===== src/rtl/ctrl_pipe.sv =====
// ctrl_pipe: control-path pipeline of the 5-stage RISC-V core.
//
// Carries the decoded control bundle from ID through the ID->EX, EX->MEM and
// MEM->WB registers, detects load-use hazards (one bubble into EX while PC and
// IF/ID are frozen), freezes the whole back end during multi-cycle data-memory
// accesses, and counts issue cycles lost to either kind of stall.
//
// Parameters
//   CNT_W           width of the saturating stall-cycle counter
// Ports
//   clk_i           core clock, rising edge
//   rst_i           asynchronous reset, active low
//   RegWrite_i ..   ID-stage decoded control (RegWrite, MemtoReg, MemRead,
//   ALUOp_i         MemWrite, ALUSrc, ALUOp)
//   RS1addr_i       ID-stage source register 1
//   RS2addr_i       ID-stage source register 2
//   RDaddr_i        ID-stage destination register
//   MemStall_i      data memory busy; freeze back end this cycle
//   NoOp_o          to decoder: force zero controls (bubble)
//   PCWrite_o       PC update enable
//   Stall_o         IF/ID hold
//   EX_*_o          EX-stage ALUOp, ALUSrc, rd
//   MEM_*_o         MEM-stage MemRead, MemWrite, RegWrite, rd
//   WB_*_o          WB-stage RegWrite, MemtoReg, rd
//   StallCnt_o      cycles with PCWrite_o=0, saturating at all-ones
module ctrl_pipe #(
  parameter int unsigned CNT_W = 32
) (
  input  logic             clk_i,
  input  logic             rst_i,
  input  logic             RegWrite_i,
  input  logic             MemtoReg_i,
  input  logic             MemRead_i,
  input  logic             MemWrite_i,
  input  logic             ALUSrc_i,
  input  logic [1:0]       ALUOp_i,
  input  logic [4:0]       RS1addr_i,
  input  logic [4:0]       RS2addr_i,
  input  logic [4:0]       RDaddr_i,
  input  logic             MemStall_i,
  output logic             NoOp_o,
  output logic             PCWrite_o,
  output logic             Stall_o,
  output logic [1:0]       EX_ALUOp_o,
  output logic             EX_ALUSrc_o,
  output logic [4:0]       EX_RDaddr_o,
  output logic             MEM_MemRead_o,
  output logic             MEM_MemWrite_o,
  output logic             MEM_RegWrite_o,
  output logic [4:0]       MEM_RDaddr_o,
  output logic             WB_RegWrite_o,
  output logic             WB_MemtoReg_o,
  output logic [4:0]       WB_RDaddr_o,
  output logic [CNT_W-1:0] StallCnt_o
);

  typedef struct packed {
    logic       regWrite;
    logic       memtoReg;
    logic       memRead;
    logic       memWrite;
    logic       aluSrc;
    logic [1:0] aluOp;
    logic [4:0] rd;
  } exBundle_t;

  typedef struct packed {
    logic       regWrite;
    logic       memtoReg;
    logic       memRead;
    logic       memWrite;
    logic [4:0] rd;
  } memBundle_t;

  typedef struct packed {
    logic       regWrite;
    logic       memtoReg;
    logic [4:0] rd;
  } wbBundle_t;

  exBundle_t  idBundle;
  exBundle_t  exQ, exD;
  memBundle_t memQ, memD;
  wbBundle_t  wbQ, wbD;

  logic             memStall;
  logic             hazard;
  logic             advance;
  logic             bubble;
  logic [CNT_W-1:0] stallCntQ, stallCntD;

  localparam logic [CNT_W-1:0] CntMax = {CNT_W{1'b1}};

  assign idBundle = '{
    regWrite: RegWrite_i,
    memtoReg: MemtoReg_i,
    memRead:  MemRead_i,
    memWrite: MemWrite_i,
    aluSrc:   ALUSrc_i,
    aluOp:    ALUOp_i,
    rd:       RDaddr_i
  };

  // Masked by reset so the control outputs read "running, empty pipe" while
  // rst_i is low, whatever MemStall_i does.
  assign memStall = MemStall_i & rst_i;

  // x0 is never a real destination, so a load to x0 cannot create a hazard.
  // The bubble carries MemRead=0, which bounds a hazard to one cycle per load.
  assign hazard = exQ.memRead & (exQ.rd != 5'd0) &
                  ((exQ.rd == RS1addr_i) | (exQ.rd == RS2addr_i));

  // Memory stall outranks the load-use hazard; the hazard is simply
  // re-evaluated once the memory releases the pipeline.
  always_comb begin
    advance   = 1'b1;
    bubble    = 1'b0;
    PCWrite_o = 1'b1;
    Stall_o   = 1'b0;
    NoOp_o    = 1'b0;
    if (memStall) begin
      advance   = 1'b0;
      PCWrite_o = 1'b0;
      Stall_o   = 1'b1;
    end else if (hazard) begin
      bubble    = 1'b1;
      NoOp_o    = 1'b1;
      PCWrite_o = 1'b0;
      Stall_o   = 1'b1;
    end
  end

  always_comb begin
    exD  = exQ;
    memD = memQ;
    wbD  = wbQ;
    if (advance) begin
      exD  = bubble ? '0 : idBundle;
      memD = '{
        regWrite: exQ.regWrite,
        memtoReg: exQ.memtoReg,
        memRead:  exQ.memRead,
        memWrite: exQ.memWrite,
        rd:       exQ.rd
      };
      wbD  = '{
        regWrite: memQ.regWrite,
        memtoReg: memQ.memtoReg,
        rd:       memQ.rd
      };
    end
  end

  always_comb begin
    stallCntD = stallCntQ;
    if (!PCWrite_o && (stallCntQ != CntMax)) begin
      stallCntD = stallCntQ + CNT_W'(1);
    end
  end

  always_ff @(posedge clk_i or negedge rst_i) begin
    if (!rst_i) begin
      exQ       <= '0;
      memQ      <= '0;
      wbQ       <= '0;
      stallCntQ <= '0;
    end else begin
      exQ       <= exD;
      memQ      <= memD;
      wbQ       <= wbD;
      stallCntQ <= stallCntD;
    end
  end

  assign EX_ALUOp_o     = exQ.aluOp;
  assign EX_ALUSrc_o    = exQ.aluSrc;
  assign EX_RDaddr_o    = exQ.rd;
  assign MEM_MemRead_o  = memQ.memRead;
  assign MEM_MemWrite_o = memQ.memWrite;
  assign MEM_RegWrite_o = memQ.regWrite;
  assign MEM_RDaddr_o   = memQ.rd;
  assign WB_RegWrite_o  = wbQ.regWrite;
  assign WB_MemtoReg_o  = wbQ.memtoReg;
  assign WB_RDaddr_o    = wbQ.rd;
  assign StallCnt_o     = stallCntQ;

endmodule


===== config.mk =====
export PLATFORM = ihp-sg13g2
export DESIGN_NAME = ctrl_pipe
export DESIGN_NICKNAME = d
export VERILOG_FILES = /design/src/rtl/ctrl_pipe.sv
export SDC_FILE = /design/constraint.sdc
export NUM_CORES = 1
export LEC_CHECK = 0
export CAP_MARGIN = 20
export CORE_UTILIZATION = 50
export CTS_CLUSTER_DIAMETER = 120
export DETAILED_ROUTE_END_ITERATION = 7
export DONT_BUFFER_PORTS = 1
export GPL_ROUTABILITY_DRIVEN = 0
export PLACE_DENSITY_LB_ADDON = 0.1
export SLEW_MARGIN = 20
export SYNTH_ARGS = -nofsm -noshare
export SYNTH_HDL_FRONTEND = slang
export SYNTH_SLANG_ARGS = --single-unit
export TNS_END_PERCENT = 50

===== constraint.sdc =====
create_clock -name clk_i -period 1.44 [get_ports clk_i]
set_input_delay 0.144 -clock clk_i [delete_from_list [all_inputs] [get_ports clk_i]]
set_output_delay 0.144 -clock clk_i [all_outputs]
set_load 0.05 [all_outputs]

==> flow_summary.rst, run 1 <==
.. list-table::
   :header-rows: 1

   * - Metric
     - Value
   * - Layout fillers
     - 497
   * - Clock root buffer master
     - sg13g2_buf_4
   * - Clock transition at the register clock pins on the worst setup and hold paths after CTS
     - 0.03 ns
   * - Starting DRT DRC Count
     - 85
   * - Max-cap violations
     - 0
   * - Critical R2R Capture
     - StallCnt_o[9]
   * - Switching share of power
     - 0.212
   * - Flops & latches, synth
     - 60
   * - Final hold violations
     - 0
   * - Clock Latency Late Sink
     - 0.33 ns
   * - Post-route fraction of the period consumed by the critical path
     - 0.988
   * - Via count of the first global-routing pass
     - 2140
   * - Portion of total power attributed to combinational logic
     - 0.102
   * - Row count
     - 26
   * - Pin count of the biggest net entering global routing
     - 63
   * - Placeable core region
     - 9860 µm²
   * - Worst-margin pin slew
     - 0.301 ns
   * - Uppermost signal routing layer after detailed routing
     - Metal5
   * - Number of antenna violations at the first check in global routing
     - 0
   * - Pins over their fanout limit
     - 2
   * - Well Taps
     - 0
   * - Fraction of the yosys area taken by sequential cells
     - 0.578
   * - Metal3 routed wirelength
     - 4.17 mm
   * - Violated checks
     - fanout limit
   * - Worst R2R Setup Slack
     - 0.02 ns
   * - Total routing usage reported by global routing
     - 0.0710
   * - Worst rel slew slack
     - 0.880
   * - Top-level I/O count
     - 83
   * - Number of nets produced by synthesis
     - 288
   * - Status
     - finished, violations left
   * - Compound-Gate Fraction of Synth Area
     - 0.0318
   * - Post-placement cell area
     - 5400 µm²
   * - Post-synthesis cell count
     - 263
   * - Number of iterations in the first detailed-routing pass
     - 4
   * - Total Wirelength
     - 9.20 mm
   * - Drt via density
     - 5.73
   * - Initial standard-cell utilization of the core
     - 0.515
   * - Average wire per cell in the routed design
     - 26.1 µm
   * - Die span in x
     - 136 µm
   * - Leakage Power
     - 264 nW
   * - Unrepaired setup endpoints after global routing
     - true
   * - Data arrival at the endpoint of the critical path
     - 1.28 ns
   * - Dominant combinational cell family by area after synthesis
     - simple AND/OR/NAND/NOR gates
   * - Routed Metal2 length
     - 4.98 mm
   * - Overall power of the completed layout
     - 4.52 mW
   * - Critical path data required time
     - 1.30 ns
   * - Die height
     - 136 µm
   * - Final setup skew
     - 0.00598 ns
   * - Share of the synthesized netlist area taken by xor and xnor gates
     - 0.114
   * - Number of distinct library cells after synthesis
     - 23
   * - Final number of max-transition violations
     - 0
   * - Critical setup path kind
     - register to output port
   * - Count of antenna diodes in the layout
     - 0
   * - Sequential fraction of design power
     - 0.583
   * - Die area
     - 18400 µm²
   * - Number of warnings printed during yosys synthesis
     - 1
   * - Number of H-tree branching levels
     - 4
   * - Overflow after GRT
     - 0
   * - Reg-to-reg startpoint
     - EX_RDaddr_o[0]
   * - Critical Path End Type
     - output port
   * - Number of clock sinks seen by CTS
     - 60
   * - Global-route wire length before repair
     - 14.1 mm
   * - Part of the power in the clock network
     - 0.314
   * - Critical Path Fanout Max
     - 8
   * - TritonCTS clock tree
     - done
   * - Metal4 layer wire length in the routed design
     - 45 µm
   * - Area share of and/or/nand/nor cells after synthesis
     - 0.162
   * - Post-route ant nets
     - 0
   * - Port buffer count
     - 0
   * - Number of setup violations in the final report
     - 0
   * - Longest Clk Path Bufs
     - 2
   * - Cell Pwr Density
     - 719 nW/µm²
   * - CP Launch Type
     - register
   * - Area occupied by multi-input gates
     - 1910 µm²
   * - P_sw
     - 957 µW
   * - Design area
     - 6280 µm²
   * - Proportion of layout cells with a drive suffix above 1
     - 0.144
   * - Path depth of the worst reg2reg path
     - 9
   * - Worst hold path class
     - input port to asynchronous set/reset pin
   * - Final layout net count
     - 365
   * - Peak supply drop
     - 0.00577 V
   * - Multiplexer share of the synthesized area
     - 0.0607
   * - Cts bufs inserted
     - 17
   * - Area delta synth->final
     - 23.6%
   * - Post-synth design cell area
     - 5080 µm²
   * - Reg area
     - 2970 µm²
   * - Internal Pwr Total
     - 3.56 mW
   * - Number of DRC violations after detailed routing
     - 0
   * - Final critical path time including I/O delays and setup
     - 1.42 ns
   * - Achievable frequency
     - 0.703 GHz
   * - Vias post-DR
     - 2021
   * - Half-perimeter wire length of the detailed placement result
     - 6.67 mm
   * - Average instance area after synthesis
     - 19.3 µm²
through the flow:
stage	std cells	TNS (ns)	worst slack, ns	util	hold slack, ns
finish	353	0	0.0175	0.637	0.0589
global route	353	-1.16	-0.105	0.637	0.0303
CTS	347	-0.0501	-0.0280	0.624	-0.0749
detailed placement	299	-0.00400	-0.00400	0.547	0.260
global placement	299	0	0.0392	0.547	0.257
floorplan	263	-0.0181	-0.0181	-	0.241
cells in the final DEF (no fill, tap or decap), types with 2 or more instances in the layout:
master / n
sg13g2_and2_1: 10
sg13g2_and3_1: 3
sg13g2_and4_1: 2
sg13g2_buf_1: 68
sg13g2_buf_2: 4
sg13g2_buf_8: 21
sg13g2_dfrbpq_1: 44
sg13g2_dfrbpq_2: 16
sg13g2_dlygate4sd3_1: 12
sg13g2_inv_1: 21
sg13g2_mux2_1: 17
sg13g2_nand2_1: 25
sg13g2_nand3_1: 17
sg13g2_nand4_1: 11
sg13g2_nor2_1: 7
sg13g2_nor2_2: 2
sg13g2_nor3_1: 4
sg13g2_nor3_2: 3
sg13g2_o21ai_1: 15
sg13g2_or2_1: 2
sg13g2_xnor2_1: 29
sg13g2_xor2_1: 11
critical path, cell delays in order, from the launching register on:
cell and delay [ns]:
sg13g2_dfrbpq_2 0.21, sg13g2_or4_1 0.21, sg13g2_o21ai_1 0.15, sg13g2_nor2_2 0.06
sg13g2_nor2_2 0.09, sg13g2_inv_4 0.06, sg13g2_buf_8 0.09, sg13g2_buf_8 0.09
state kept, by name, indices dropped and copies added (netlist names), 2 cells and up:
name          count
EX_ALUOp_o        2
EX_RDaddr_o       5
MEM_RDaddr_o      5
StallCnt_o       32
WB_RDaddr_o       5
exQ               4
cell type report:
type / count / share of cell area
clock buffer: 28 / 0.0751
clock inverter: 4 / 0.00347
inverter: 18 / 0.0165
multi-input combinational: 164 / 0.303
sequential: 60 / 0.473
timing repair buffer: 79 / 0.129
logic make-up after synthesis:
group,Yosys count
buf+inv,39
simple gates,90
mux,17
xor+xnor,40
compound gates,17
flops,60
power by group through the flow:
stage          sequential (mW)  combinational [mW]  clock [mW]
2_1_floorplan             2.72               0.228           0
3_3_place_gp              2.65               0.394           0
3_5_place_dp              2.65               0.395           0
4_1_cts                   2.64               0.430        1.45
5_1_grt                   2.65               0.504        1.53
6_report                  2.63               0.462        1.42
routing by layer:
layer | vias to the layer above | GRT usage
Metal3 | 15 | 0.113
Metal1 | 1087 | -
Metal4 | 2 | 0
Metal5 | - | 0
Metal2 | 917 | 0.178
synthesized netlist by cell type (all sizes together):
library cell	count	area, µm²
dfrbpq	60	2940
xnor2	29	421
nand2	25	181
buf	21	169
inv	18	98.0
mux2	17	308
nand3	17	154
o21ai	15	136
nand4	11	120
xor2	11	160
and2	10	90.7
nor2	9	65.3
nor3	7	63.5
and3	3	38.1
and4	3	45.4
or2	2	18.1
a221oi	1	14.5
a22oi	1	10.8
nand3b	1	12.7
nor4	1	21.8
or4	1	14.5
worst max path at each step:
stage,startpoint,cells past startpoint,endpoint,slack (ns)
floorplan,StallCnt_o[1],7,StallCnt_o[30],-0.02
global placement,EX_RDaddr_o[4],8,StallCnt_o[14],0.04
detailed placement,EX_RDaddr_o[4],8,StallCnt_o[15],-0.004
CTS,EX_RDaddr_o[1],6,NoOp_o,-0.03
global route,EX_RDaddr_o[0],9,StallCnt_o[14],-0.10
finish,EX_RDaddr_o[3],7,Stall_o,0.02
timing repair:
action,CTS,global route
setup buffers,4,6
resized for setup,9,10
endpoints found under the setup margin,7,25
hold buffers,12,1
pin swaps,3,8
endpoints found under the hold margin,72,60
Power figures use the tool's default switching activity.
==> run 2: changes to the inputs <==
--- a/config.mk
+++ b/config.mk
@@ -11,7 +11,7 @@
 export DETAILED_ROUTE_END_ITERATION = 7
 export DONT_BUFFER_PORTS = 1
 export GPL_ROUTABILITY_DRIVEN = 0
-export PLACE_DENSITY_LB_ADDON = 0.1
+export PLACE_DENSITY_LB_ADDON = 0.2
 export SLEW_MARGIN = 20
 export SYNTH_ARGS = -nofsm -noshare
 export SYNTH_HDL_FRONTEND = slang
==> flow_summary.rst, run 2 (synthesized netlist as in run 1, its figures left out) <==
.. list-table::
   :header-rows: 1

   * - Metric
     - Value
   * - Routed Metal2 length
     - 5.41 mm (+8.5%)
   * - Number of H-tree branching levels
     - 4 (unchanged)
   * - Worst rel slew slack
     - 0.879 (about the same)
   * - Worst R2R Setup Slack
     - 0.01 ns (about the same)
   * - Number of setup violations in the final report
     - 1 (+1)
   * - Post-route fraction of the period consumed by the critical path
     - 1.01 (+0.0251)
   * - Number of iterations in the first detailed-routing pass
     - 4 (unchanged)
   * - Total Wirelength
     - 9.44 mm (+2.6%)
   * - Die span in x
     - 136 µm (unchanged)
   * - Area delta synth->final
     - 24.8%
   * - Post-placement cell area
     - 5400 µm² (unchanged)
   * - Final hold violations
     - 0 (unchanged)
   * - Via count of the first global-routing pass
     - 2156 (+0.75%)
   * - Worst hold path class
     - input port to register
   * - Row count
     - 26 (unchanged)
   * - Starting DRT DRC Count
     - 132 (+55%)
   * - Reg-to-reg startpoint
     - EX_RDaddr_o[3]
   * - Pins over their fanout limit
     - 2 (unchanged)
   * - Clock transition at the register clock pins on the worst setup and hold paths after CTS
     - 0.03 ns (about the same)
   * - Die area
     - 18400 µm² (unchanged)
   * - Drt via density
     - 5.73 (+0.13%)
   * - Max-cap violations
     - 0 (unchanged)
   * - Die height
     - 136 µm (unchanged)
   * - Number of DRC violations after detailed routing
     - 0 (unchanged)
   * - Most frequent standard cell in the layout excluding fill and tap cells
     - sg13g2_buf_1
   * - Final number of max-transition violations
     - 0 (unchanged)
   * - Final setup skew
     - 0.00776 ns (+0.00178 ns)
   * - Non-Filler Instances
     - 355 (+0.57%)
   * - Min-delay src
     - MemStall_i
   * - Count of antenna diodes in the layout
     - 0 (unchanged)
   * - Critical Path End Type
     - output port
   * - Pin count of the biggest net entering global routing
     - 63 (unchanged)
   * - Post-route worst setup slack
     - -0.0187 ns (-0.0362 ns)
   * - Clock Latency Late Sink
     - 0.33 ns (about the same)
   * - Worst-margin pin slew
     - 0.303 ns (+0.00217 ns)
   * - Path depth of the worst reg2reg path
     - 9 (unchanged)
   * - Inst Count DP
     - 299 (unchanged)
   * - Port buffer count
     - 0 (unchanged)
   * - Violated checks
     - fanout limit, setup timing
   * - Final critical path time including I/O delays and setup
     - 1.46 ns (+0.0362 ns)
   * - Number of clock sinks seen by CTS
     - 60 (unchanged)
   * - Achievable frequency
     - 0.686 GHz (-2.5%)
   * - Average wire per cell in the routed design
     - 26.6 µm (+2.0%)
   * - Global-route wire length before repair
     - 14.3 mm (+1.8%)
   * - Design area
     - 6340 µm² (+1.0%)
   * - Number of antenna violations at the first check in global routing
     - 0 (unchanged)
   * - Half-perimeter wire length of the detailed placement result
     - 6.74 mm (+0.92%)
   * - Total routing usage reported by global routing
     - 0.0720 (+0.000947)
   * - Well Taps
     - 0 (unchanged)
   * - Place WS
     - 0.0142 ns (+0.0182 ns)
   * - Cts bufs inserted
     - 17 (unchanged)
   * - Top-level I/O count
     - 83 (unchanged)
   * - Vias post-DR
     - 2035 (+0.69%)
   * - Proportion of layout cells with a drive suffix above 1
     - 0.149 (+0.00482)
   * - Clock root buffer master
     - sg13g2_buf_4
   * - TritonCTS clock tree
     - done
   * - Critical Path Fanout Max
     - 5 (-3)
   * - Peak supply drop
     - 0.00646 V (+12%)
   * - Leakage Power
     - 263 nW (-0.66%)
   * - Unrepaired setup endpoints after global routing
     - true
   * - Status
     - finished, violations left
   * - Initial standard-cell utilization of the core
     - 0.515 (unchanged)
   * - Placeable core region
     - 9860 µm² (unchanged)
   * - Worst Hold Depth
     - 3
   * - Worst-case hold path end point
     - EX_RDaddr_o[4]
   * - CP Launch Type
     - register
   * - Critical setup path kind
     - register to output port
   * - Critical R2R Capture
     - StallCnt_o[9]
   * - Flip-flop count of the largest register after layout
     - 32 (unchanged)
   * - Final layout net count
     - 367 (+0.55%)
   * - Critical path data required time
     - 1.30 ns (about the same)
   * - Post-route ant nets
     - 0 (unchanged)
   * - Longest Clk Path Bufs
     - 2 (unchanged)
   * - Cell Pwr Density
     - 717 nW/µm² (-0.23%)
   * - Metal4 layer wire length in the routed design
     - 108 µm (+140%)
   * - Metal3 routed wirelength
     - 3.92 mm (-5.9%)
   * - Data arrival at the endpoint of the critical path
     - 1.31 ns (+0.03 ns)
   * - Commonest non-fill, non-tap cells in the layout
     - sg13g2_buf_1, sg13g2_dfrbpq_1, sg13g2_xnor2_1
   * - Overflow after GRT
     - 0 (unchanged)
## run 2: cell types whose count changed in the layout (fill, tap and decap cells not counted)
cell,change
sg13g2_buf_1,+1
sg13g2_buf_16,+2
sg13g2_buf_2,+1
sg13g2_buf_8,-2
sg13g2_nand2_1,-1
sg13g2_nand2_2,+1
## run 2: per-stage QoR
stage / util / power [mW] / setup TNS (ns) / hold slack, ns
after floorplan: - / 2.95 / -0.0181 / 0.241
after global placement: 0.547 / 3.04 / 0 / 0.258
after detailed placement: 0.547 / 3.05 / 0 / 0.258
after CTS: 0.626 / 4.54 / -0.127 / -0.0795
after global routing: 0.643 / 4.72 / -1.32 / 0.00516
final: 0.643 / 4.55 / -0.0187 / 0.0540
## run 2: layout make-up
type	instances	area [µm²]
inverter	18	103
fill	494	3520
multi-input combinational	164	1910
sequential	60	2970
clock buffer	28	472
timing repair buffer	81	869
clock inverter	4	21.8
## run 2: what timing repair did
item,in CTS,in global routing
resized for setup,12,11
pin swaps,4,10
setup buffers,6,6
setup endpoints to repair,3,23
hold buffers,12,1
hold endpoints to repair,72,60
## run 2: how the worst max path moves through the flow
stage	start	endpoint	slack (ns)
4_1_cts	EX_RDaddr_o[2]	Stall_o	-0.04
3_5_place_dp	EX_RDaddr_o[2]	StallCnt_o[14]	0.01
3_3_place_gp	EX_RDaddr_o[4]	StallCnt_o[3]	0.06
5_1_grt	EX_RDaddr_o[3]	Stall_o	-0.13
6_report	EX_RDaddr_o[3]	Stall_o	-0.02
2_1_floorplan	StallCnt_o[1]	StallCnt_o[30]	-0.02
## run 2: critical path, cell delays in order, from the launching register on
cell and delay (ns):
sg13g2_dfrbpq_2 0.21, sg13g2_xor2_1 0.13, sg13g2_nor2_1 0.07, sg13g2_a22oi_1 0.11
sg13g2_buf_2 0.12, sg13g2_nor2_2 0.04, sg13g2_nor2_2 0.09, sg13g2_inv_4 0.05
sg13g2_buf_16 0.08, sg13g2_buf_16 0.07
## run 2: report_power, final
group,switching [mW],internal [mW]
Sequential,0.179,2.46
Combinational,0.295,0.184
Clock,0.508,0.930
Total,0.982,3.57
## run 2: metal layers
layer | GRT usage | part of all wire | vias up
Metal1 | - | - | 1091
Metal5 | 0 | 0 | -
Metal2 | 0.190 | 0.57 | 911
Metal3 | 0.108 | 0.42 | 33
Metal4 | 0 | 0.011 | 0
